`src/rtl/mult_arbiter.sv`:
```
// mult_arbiter: round-robin arbiter that hands requesters' operands to one
// shared sequential multiplier and returns the product to the served requester.
//
// Ports
//   clk          system clock, rising-edge
//   reset        asynchronous active-high reset
//   req[N]       level-sensitive multiply requests
//   a_in/b_in    packed operands, requester i at [i*BIT +: BIT]
//   gnt[N]       one-hot grant, held from LAUNCH through DONE
//   done[N]      one-cycle pulse for the served requester when result is valid
//   result       product of the last completed job (held until next DONE)
//   busy         high whenever the FSM is not IDLE
//   mul_start    one-cycle start strobe to the shared multiplier
//   mul_a/mul_b  operands latched at grant
//   mul_ready    multiplier idle/done flag, low while multiplying
//   mul_product  multiplier result, valid when mul_ready rises
//
// state  | meaning
// IDLE   | no job; arbitrate among req on each edge
// LAUNCH | operands latched, mul_start high this cycle
// ACK    | waiting for the multiplier to drop mul_ready
// BUSY   | waiting for mul_ready to return high, then capture product
// DONE   | done pulse for the granted requester; gnt clears on exit
//
// BIT is the operand width; only N=4 is supported.
module mult_arbiter #(
  parameter int BIT = 5,
  parameter int N   = 4
) (
  input  logic             clk,
  input  logic             reset,
  input  logic [N-1:0]     req,
  input  logic [N*BIT-1:0] a_in,
  input  logic [N*BIT-1:0] b_in,
  output logic [N-1:0]     gnt,
  output logic [N-1:0]     done,
  output logic [2*BIT-1:0] result,
  output logic             busy,
  output logic             mul_start,
  output logic [BIT-1:0]   mul_a,
  output logic [BIT-1:0]   mul_b,
  input  logic             mul_ready,
  input  logic [2*BIT-1:0] mul_product
);

  localparam int IDXW = $clog2(N);

  typedef enum logic [2:0] {
    IDLE   = 3'd0,
    LAUNCH = 3'd1,
    ACK    = 3'd2,
    BUSY   = 3'd3,
    DONE   = 3'd4
  } state_t;

  state_t            state, state_n;
  logic [IDXW-1:0]   last, last_n;
  logic [N-1:0]      gnt_n, done_n;
  logic [2*BIT-1:0]  result_n;
  logic              busy_n, start_n;
  logic [BIT-1:0]    a_n, b_n;

  logic              pick_valid;
  logic [IDXW-1:0]   pick_idx;
  logic [IDXW-1:0]   cand;

  // Search starts one past the last served index; k=N wraps back onto last,
  // so a lone persistent requester is still served.
  always_comb begin
    pick_valid = 1'b0;
    pick_idx   = last;
    cand       = last;
    for (int k = 1; k <= N; k++) begin
      cand = last + IDXW'(k);
      if (!pick_valid && req[cand]) begin
        pick_valid = 1'b1;
        pick_idx   = cand;
      end
    end
  end

  always_comb begin
    state_n  = state;
    gnt_n    = gnt;
    done_n   = '0;
    start_n  = 1'b0;
    a_n      = mul_a;
    b_n      = mul_b;
    result_n = result;
    last_n   = last;
    case (state)
      IDLE: begin
        if (pick_valid) begin
          state_n = LAUNCH;
          gnt_n   = {{(N-1){1'b0}}, 1'b1} << pick_idx;
          a_n     = a_in[pick_idx*BIT +: BIT];
          b_n     = b_in[pick_idx*BIT +: BIT];
          last_n  = pick_idx;
          start_n = 1'b1;
        end
      end
      LAUNCH: state_n = ACK;
      ACK: begin
        if (!mul_ready) state_n = BUSY;
      end
      BUSY: begin
        if (mul_ready) begin
          result_n = mul_product;
          done_n   = gnt;
          state_n  = DONE;
        end
      end
      DONE: begin
        gnt_n   = '0;
        state_n = IDLE;
      end
      default: begin
        gnt_n   = '0;
        state_n = IDLE;
      end
    endcase
    busy_n = (state_n != IDLE);
  end

  // All outputs are registered so nothing combinational reaches them from req.
  always_ff @(posedge clk or posedge reset) begin
    if (reset) begin
      state     <= IDLE;
      gnt       <= '0;
      done      <= '0;
      busy      <= 1'b0;
      mul_start <= 1'b0;
      mul_a     <= '0;
      mul_b     <= '0;
      result    <= '0;
      last      <= IDXW'(N-1);
    end else begin
      state     <= state_n;
      gnt       <= gnt_n;
      done      <= done_n;
      busy      <= busy_n;
      mul_start <= start_n;
      mul_a     <= a_n;
      mul_b     <= b_n;
      result    <= result_n;
      last      <= last_n;
    end
  end

endmodule

```
`config.mk`:
```
export PLATFORM = asap7
export DESIGN_NAME = mult_arbiter
export DESIGN_NICKNAME = d
export VERILOG_FILES = /design/src/rtl/mult_arbiter.sv
export SDC_FILE = /design/constraint.sdc
export NUM_CORES = 1
export LEC_CHECK = 0
export ABC_AREA = 1
export BUFFER_PORTS_ARGS = -buffer_cell BUFx2_ASAP7_75t_R
export CAP_MARGIN = 20
export CORE_ASPECT_RATIO = 0.5
export CORE_UTILIZATION = 54
export CORNER = WC
export CTS_BUF_LIST = BUFx8_ASAP7_75t_R
export DETAILED_ROUTE_END_ITERATION = 10
export GPL_TIMING_DRIVEN = 0
export PLACE_DENSITY_LB_ADDON = 0.05
export SETUP_SLACK_MARGIN = 15.0
export SYNTH_ARGS = -nofsm -noshare
export SYNTH_HDL_FRONTEND = slang
export SYNTH_SLANG_ARGS = --single-unit
```
`constraint.sdc`:
```
# times in ps, capacitances in fF
create_clock -name clk -period 530 [get_ports clk]
set_input_delay 53 -clock clk [delete_from_list [all_inputs] [get_ports clk]]
set_output_delay 53 -clock clk [all_outputs]
set_load 3 [all_outputs]
```
==> results.yml, run 1 <==
drt:
  vias: 2811
  post-route-drc-count: 0
  drt-pass1-iter-count: 3
  antenna_left: 0
  drtIter0Drc: 29
  wire_per_inst_um: 1.61
  routed_wl_um: 748
  vias_per_cell: 6.06
critical_path:
  rrSetupSlack_ps: 34
  crit_required_ps: 568
  r2r-start: "last[0]"
  reg2reg_depth: 12
  rr_endpoint: "mul_b[0]"
  endpoint: "mul_b[0]"
  crit_fanout: 10
  critPathCaptureType: "flop"
  slowest_stage: "DFFASRHQNx1"
  max_stage_delay_ps: 93
  worstSetupPathType: "reg2reg"
  cp-start-kind: "flop"
  crit_path_start: "last[0]"
  crit_chain: "BUFx6f, BUFx12f, AND2x4, OAI21x1, NAND2x2, NOR2x2, OAI21x1, NAND2x2, INVx3, NAND2x1, AOI21x1, AOI21x1"
  crit_arrival_ps: 534
pwr:
  vdd_drop_max_v: 0.00586
  power.total_uw: 571
  power_density_mw_per_mm2: 12200
  p_leak_uw: 0.451
floorplanning:
  start_util_pct: 55.4
  pin_count: 87
  dieHeight_um: 7.78
  num_rows: 21
  coreArea_sq_um: 65.2
  dieArea_sq_um: 106
  fp.dieW_um: 13.6
timing:
  slew_violations: 0
  grt_setup_unrepaired: "yes"
  setup_viol: 0
  fin_crit_ps: 496
  fin_skew_ps: 2.88
  max_freq_mhz: 2020
  tns_ps: 0
  final_hold_viol_count: 0
  fin_ws_ps: 34.2
  max_slew_margin_pct: 62.7
  fin_crit_sh_pct: 93.5
  tightest_slew_ps: 119
place:
  gp_congestion: 0.535
  portBuffers: 86
  place_inst: 456
  dp_slack_ps: 30.4
  dp_hpwl_um: 613
global_routing:
  grt_overflow: 0
  track_usage_pct: 9.18
  grt_max_degree: 21
  grt_pass1_wl_um: 1240
  first_global_vias: 2780
synth:
  syn_area_per_cell_sq_um: 0.123
  post-synth-top-area-fraction_pct: 36.8
  synthArstFlopShare_pct: 100
  synth.area.top_cells: "DFFASRHQNx1 37%, AOI21x1 14%, INVx1 7.9%, NOR2x1 7.0%, OAI21x1 6.1%"
  ys_seq_area_share_pct: 36.8
  ys_ff_latch: 35
  synth_cell_types: 27
  syn-instance-count: 293
  synth_top_area_cell: "DFFASRHQNx1"
  synthFlopType: "DFFASRHQNx1"
  synth.most_common_cell: "INVx1"
  synthTopCellsByCount: "65 x INVx1, 44 x AOI21x1, 35 x DFFASRHQNx1, 29 x NOR2x1, 25 x AND3x1"
  ys_warn_count: 1
  syn-cell-area_sq_um: 36.1
cells_and_area:
  fillers: 354
  stdcell_count: 464
  seq_area_sq_um: 13.3
  final_nets: 478
  drive_gt1_share_pct: 32.5
  multi_input_area_sq_um: 18.1
  area_delta_synth_final_pct: 29.2
  num_antenna_cells: 0
cts:
  worstSkewPairLatency_ps: 68
  cts.sinks: 35
  cts_buffers: 5
  clk_transition_reported_paths_ps: 24
  cts.path.max_buffers: 2
  cts_tree: "built"
  htreeDepth: 2
  root_buffer: "BUFx8"
outcome:
  outcome: "finished, final reports clean"
hold_path:
  hp-class: "in2async"
flow_run:
  drv_cap: 0
## stage by stage
step	hold WS (ps)	cell area [sq um]	utilization, %
5_1_grt	12.8	46.6	71.5
6_report	10.4	46.6	71.5
4_1_cts	12.1	46.5	71.3
3_5_place_dp	90.1	45.4	69.6
3_3_place_gp	101	45.1	69.1
2_1_floorplan	77.4	37.6	-
## layer usage
layer  global-route usage (%)  wire, um
M2                       19.5       272
M3                       18.0       341
M4                       5.01        98
M5                       2.73        36
M6                          0         0
M7                          0         0
## worst min-delay path by stage
stage / start / endpoint / slack (ps) / depth (start not counted)
after floorplan: mul_ready / state[0] / 77 / 2
after global placement: gnt[2] / done[2] / 101 / 2
after detailed placement: reset / result[5] / 90 / 2
after CTS: reset / result[4] / 12 / 2
after global routing: reset / result[4] / 13 / 2
final: reset / result[4] / 10 / 2
## report_power, final
| part | internal [uW] | switching, uW |
|---|---|---|
| clock network | 27.8 | 24.6 |
| logic | 162 | 253 |
| registers | 95.3 | 8.73 |
| total | 285 | 286 |
## placed cells by master (no fill, tap or decap), types with 5 or more instances in the layout
cell,n
BUFx6f,5
BUFx2,92
AOI21x1,44
OAI21x1,19
AND3x1,25
NOR2x1,29
AO21x1,14
TIEHIx1,35
INVx1,64
DFFASRHQNx1,35
BUFx8,5
NAND2x1,18
AND2x2,9
## state kept, by name, summed over array words and instances, names as in the netlist
name / count
result: 10
state: 3
done: 4
last: 2
mul_start: 1
mul_a: 5
mul_b: 5
busy: 1
gnt: 4
## final cells by class
| cell class | count | share of cell area (%) |
|---|---|---|
| Buffer | 16 | 3.88 |
| Clock buffer | 5 | 1.88 |
| Clock inverter | 3 | 0.625 |
| Inverter | 67 | 6.47 |
| Multi-Input combinational cell | 174 | 38.8 |
| Sequential cell | 35 | 28.4 |
| Tap cell | 42 | 2.63 |
| Tie cell | 35 | 3.28 |
| Timing Repair Buffer | 87 | 14.0 |
## worst max-delay path, delay by kind of cell, from the launching register on
kind	cells	cell delay, ps
flops	1	93
simple gates	5	148
compound gates	4	108
buf+inv	3	111
## kinds of logic (layout without fill, tap and decap cells)
| logic type | after synthesis | count (layout) | share of synthesized area (%) |
|---|---|---|---|
| compound gates | 82 | 82 | 25.7 |
| simple gates | 90 | 90 | 23.5 |
| flops | 35 | 35 | 36.8 |
| other cells | 1 | 35 | 0.121 |
| buf+inv | 83 | 178 | 13.0 |
| xor+xnor | 2 | 2 | 0.929 |
## repair_timing
item,4_1_cts,5_1_grt
endpoints found under the setup margin,0,10
hold buffers,0,0
gates resized for setup,0,5
setup buffers,0,0
No activity file was read; power rests on OpenSTA's default activity.
==> run 2: changes to the inputs <==
==> constraint.sdc (replaced) <==
# times in ps, capacitances in fF
create_clock -name clk -period 540 [get_ports clk]
set_input_delay 54 -clock clk [delete_from_list [all_inputs] [get_ports clk]]
set_output_delay 54 -clock clk [all_outputs]
set_load 3 [all_outputs]
==> run 2 against run 1 <==
Compared with the run above: utilization down 0.18 points; clock power down 2%; hold slack better by 0.82 ps; cell count unchanged; clock skew up 0.098 ps; first-iteration DRC count up 6.9%; setup slack better by 6.4 ps; highest routed layer unchanged.
==> results.yml, run 2 (synthesis results as in run 1) <==
floorplanning:
  pin_count: 87
  fp.dieW_um: 13.6
  dieArea_sq_um: 106
  coreArea_sq_um: 65.2
  num_rows: 21
  dieHeight_um: 7.78
  start_util_pct: 55.4
cts:
  cts_buffers: 5
  root_buffer: "BUFx8"
  cts.sinks: 35
  htreeDepth: 2
  worstSkewPairLatency_ps: 68
  cts.path.max_buffers: 2
  clk_transition_reported_paths_ps: 24
  cts_tree: "built"
  ctsResizeCount: 0
  cts_setup_buffers: 0
  hold_buffers: 0
timing:
  fin_skew_ps: 2.98
  fin_ws_ps: 40.6
  grt_setup_unrepaired: "no"
  max_freq_mhz: 2000
  tightest_slew_ps: 119
  fin_crit_ps: 499
  setup_viol: 0
  fin_crit_sh_pct: 92.5
  final_hold_viol_count: 0
  slew_violations: 0
  max_slew_margin_pct: 62.8
  tns_ps: 0
global_routing:
  first_global_vias: 2780
  grt_max_degree: 21
  grt_pass1_wl_um: 1240
  track_usage_pct: 9.18
  grt_overflow: 0
cells_and_area:
  seq_area_sq_um: 13.3
  stdcell_count: 464
  area_delta_synth_final_pct: 28.9
  largest_register: "result"
  final_cell_mix: "92 x BUFx2, 64 x INVx1, 44 x AOI21x1"
  reg.largest.list: "result (10), mul_a (5), mul_b (5)"
  multi_input_area_sq_um: 18.1
  drive_gt1_share_pct: 32.5
  num_antenna_cells: 0
  fillers: 355
  final_common_cell: "BUFx2"
  final_nets: 478
  largest_register_ffs: 10
critical_path:
  cp-start-kind: "flop"
  crit_arrival_ps: 538
  crit_fanout: 10
  crit_required_ps: 578
  critPathCaptureType: "flop"
  worstSetupPathType: "reg2reg"
pwr:
  pwr-share-seq_pct: 18.4
  pwr-share-clk_pct: 9.3
  power.internal_uw: 275
  pwr-share-comb_pct: 72.3
  vdd_drop_max_v: 0.00573
  p_leak_uw: 0.447
  power.total_uw: 555
  swShare_pct: 50.4
  power_density_mw_per_mm2: 11900
  power_switching_uw: 279
place:
  dp_slack_ps: 40.4
  place_inst: 456
  gp_congestion: 0.535
  portBuffers: 86
  dp_hpwl_um: 613
outcome:
  outcome: "finished, final reports clean"
drt:
  vias: 2820
  routed_wl_um: 743
  post-route-drc-count: 0
  wire_per_inst_um: 1.60
  drt-pass1-iter-count: 3
  vias_per_cell: 6.08
  drtIter0Drc: 31
  antenna_left: 0
hold_path:
  hp-class: "in2async"
flow_run:
  drv_cap: 0
[run 2: cell count changes in the layout (fill, tap and decap cells not counted)]
cell,before,now
BUFx3,3,4
BUFx6f,5,2
BUFx4f,0,2
[run 2: cell type report]
cell class / count / share of cell area, %
multi-input cells: 174 / 38.9
inverters: 67 / 6.49
repair buffers: 87 / 14.0
plain buffers: 16 / 3.64
clock buffers: 5 / 1.88
tie cells: 35 / 3.29
flip-flops and latches: 35 / 28.5
clock inverters: 3 / 0.627
well taps: 42 / 2.63
[run 2: power by group through the flow]
stage	sequential (uW)	clock [uW]	combinational, uW
final	102	51.4	401
after global routing	103	53.6	422
after CTS	102	51.8	402
after detailed placement	104	0	401
after global placement	103	0	396
after floorplan	102	0	340
[run 2: final timing paths]
| check | from | to | slack (ps) | depth (start not counted) |
|---|---|---|---|---|
| worst max-delay path | last[0] | mul_a[4] | 41 | 11 |
| worst max register to register | last[0] | mul_a[4] | 41 | 11 |
| min in group clk | mul_ready | state[0] | 30 | 3 |
| worst min register to register | gnt[0] | done[0] | 101 | 2 |
| max in group asynchronous | reset | last[0] | 422 | 3 |
| worst min-delay path | reset | result[4] | 11 | 2 |
[run 2: through the flow]
| stage | hold WS (ps) | area [sq um] | util, % |
|---|---|---|---|
| finish | 11.3 | 46.5 | 71.3 |
| CTS | 13.1 | 46.5 | 71.3 |
| detailed placement | 91.1 | 45.4 | 69.6 |
| floorplan | 78.4 | 37.6 | - |
| global route | 13.8 | 46.5 | 71.3 |
| global placement | 101 | 45.1 | 69.1 |
[run 2: critical path, cell delays in order, from the launching register on]
cell,delay [ps]
DFFASRHQNx1,93
BUFx6f,42
BUFx12f,33
AND2x4,30
OAI21x1,31
NAND2x2,26
NOR2x2,21
AOI21x1,17
OAI21x1,56
BUFx4f,65
OAI21x1,29
AOI21x1,19
[run 2: layer usage]
layer	routed length (um)	up-vias	track usage [%]
M5	36	0	2.73
M6	0	0	0
M7	0	-	0
M2	270	1472	19.5
M3	341	182	18.0
M4	94	39	5.01
M1	-	1127	-
==> run 3: changes to the inputs <==
--- a/config.mk
+++ b/config.mk
@@ -5,7 +5,7 @@
 export SDC_FILE = /design/constraint.sdc
 export NUM_CORES = 1
 export LEC_CHECK = 0
-export ABC_AREA = 1
+export ABC_AREA = 0
 export BUFFER_PORTS_ARGS = -buffer_cell BUFx2_ASAP7_75t_R
 export CAP_MARGIN = 20
 export CORE_ASPECT_RATIO = 0.5
==> run 3 against run 2 <==
Compared with the run above: utilization grew 2.7 points; combinational power shrank 42%; critical path depth shrank 4; maximum frequency grew 15%; cell area shrank 2.5%; sequential share of layout area grew 0.73 points; synthesized area shrank 2.8%; synthesized cell count shrank 11%.
==> results.yml, run 3 <==
outcome:
  outcome: "finished, final reports clean"
global_routing:
  m3_usage_pct: 19.3
  first_global_vias: 2904
  grt_pass1_wl_um: 1270
  grt_overflow: 0
  use_m4_pct: 3.54
  track_usage_pct: 9.55
  grt_use_m2_pct: 20.0
  grt_max_degree: 22
  busiest_layer: "M2"
cells_and_area:
  final_cell_mix: "111 x BUFx2, 37 x INVx1, 35 x DFFASRHQNx1, 35 x TIEHIx1, 22 x AND2x2"
  final_area_sq_um: 45.4
  area_delta_synth_final_pct: 29.2
  num_antenna_cells: 0
  stdcell_count: 431
  largest_register_ffs: 10
  drive_gt1_share_pct: 47.8
  reg.largest.list: "result (10), mul_a (5), mul_b (5)"
  largest_register: "result"
  final_nets: 447
  final_common_cell: "BUFx2"
cts:
  htreeDepth: 2
  worstSkewPairLatency_ps: 66
  cts_setup_buffers: 0
  clk_transition_reported_paths_ps: 22
  root_buffer: "BUFx8"
  cts.sinks: 35
  cts_buffers: 5
  cts_tree: "built"
  cts.path.max_buffers: 2
  hold_buffers: 0
  ctsResizeCount: 0
timing:
  fin_skew_ps: 2.83
  setup_viol: 0
  fin_crit_ps: 435
  final_hold_viol_count: 0
  max_slew_margin_pct: 49.8
  grt_setup_unrepaired: "no"
  slew_violations: 0
  fin_crit_sh_pct: 80.6
  tightest_slew_ps: 161
  max_freq_mhz: 2300
  fin_ws_ps: 105
  tns_ps: 0
drt:
  antenna_left: 0
  post-route-drc-count: 0
  drt-pass1-iter-count: 4
  drtIter0Drc: 70
  routed_wl_um: 801
  vias_per_cell: 6.99
  vias: 3012
  wire_per_inst_um: 1.86
floorplanning:
  start_util_pct: 57.3
  dieArea_sq_um: 103
  coreArea_sq_um: 61.2
  pin_count: 87
  fp.dieW_um: 13.4
  dieHeight_um: 7.70
  num_rows: 20
place:
  place_inst: 423
  gp_congestion: 0.543
  portBuffers: 86
  dp_hpwl_um: 632
  dp_slack_ps: 108
  dpl_cell_area_sq_um: 44.3
synth:
  ys_warn_count: 1
  synthFlopType: "DFFASRHQNx1"
  syn-instance-count: 262
  synth_top_area_cell: "DFFASRHQNx1"
  ys_seq_area_share_pct: 37.8
  syn-cell-area_sq_um: 35.1
  synthArstFlopShare_pct: 100
  post-synth-top-area-fraction_pct: 37.8
  synth.area.top_cells: "DFFASRHQNx1 38%, AOI221x1 6.4%, AND4x1 5.8%, AND2x2 5.5%, BUFx2 5.2%"
  ys_ff_latch: 35
  synth_cell_types: 27
  syn_area_per_cell_sq_um: 0.134
  synthTopCellsByCount: "37 x INVx1, 35 x DFFASRHQNx1, 25 x BUFx2, 22 x AND2x2, 20 x AND4x1"
  synth.most_common_cell: "INVx1"
pwr:
  vdd_drop_max_v: 0.00281
  power_density_mw_per_mm2: 8540
  p_leak_uw: 0.461
flow_run:
  drv_cap: 0
hold_path:
  hp-class: "in2async"
critical_path:
  critPathCaptureType: "flop"
  crit_fanout: 10
  worstSetupPathType: "reg2reg"
  crit_required_ps: 577
  cp-start-kind: "flop"
  crit_arrival_ps: 472
[run 3: cell count changes after synthesis, moves of 12 or more]
cell,change
OA21x2,+14
AND2x2,+13
AND4x1,+20
BUFx2,+19
AOI21x1,-43
NOR2x1,-12
NAND2x1,-13
INVx1,-28
AND3x1,-22
AO21x1,-14
[run 3: cell families (layout without fill, tap and decap cells)]
kind of cell	count (synthesis)	in the layout	share of synthesized area (%)
AND/OR/NAND/NOR	94	94	25.1
AO/OA/AOI/OAI	64	64	25.2
flip-flops	35	35	37.8
other	1	35	0.125
buffers and inverters	68	163	11.7
[run 3: path summary, 6_finish.rpt]
path	from	depth (start not counted)	end	slack (ps)
max in group asynchronous	reset	3	last[1]	423
min in group clk	mul_ready	3	state[0]	34
hold reg to reg	gnt[3]	1	done[3]	85
setup / recovery	last[1]	7	mul_b[4]	105
hold / removal	reset	2	done[1]	12
setup reg to reg	last[1]	7	mul_b[4]	105
[run 3: where the power goes]
group / switching, uW / total, uW / leakage [uW] / internal, uW
Combinational: 126 / 233 / 0.360 / 107
Sequential: 13.6 / 108 / 0.0822 / 93.9
Clock: 20.8 / 46.9 / 0.0190 / 26.0
[run 3: critical path, cell delays in order (launching register included)]
cell	delay, ps
DFFASRHQNx1	95
BUFx6f	41
AND2x2	31
AO21x2	47
AOI221x1	45
BUFx2	66
AND4x1	52
OR4x1	26
[run 3: cell type report]
type,instances,area (sq um)
Tap cell,40,1.17
Sequential cell,35,13.3
Buffer,30,2.43
Inverter,38,1.69
Clock inverter,3,0.190
Tie cell,35,1.53
Fill cell,330,15.9
Timing Repair Buffer,87,6.53
Clock buffer,5,0.875
Multi-Input combinational cell,158,17.7
[run 3: metrics by stage]
step / util, % / hold slack, ps / total power (uW)
after CTS: 74.1 / 12.5 / 388
after detailed placement: 72.3 / 85.0 / 340
after global routing: 74.1 / 13.8 / 401
after floorplan: - / 77.4 / 290
after global placement: 71.9 / 83.7 / 336
final: 74.1 / 11.6 / 387
[run 3: metal layers]
| metal | part of all wire [%] | wire length, um | vias to the layer above |
|---|---|---|---|
| M1 | - | - | 1154 |
| M2 | 33 | 267 | 1541 |
| M3 | 47 | 374 | 265 |
| M4 | 14 | 111 | 52 |
| M5 | 6.0 | 48 | 0 |
| M6 | 0 | 0 | 0 |
| M7 | 0 | 0 | - |
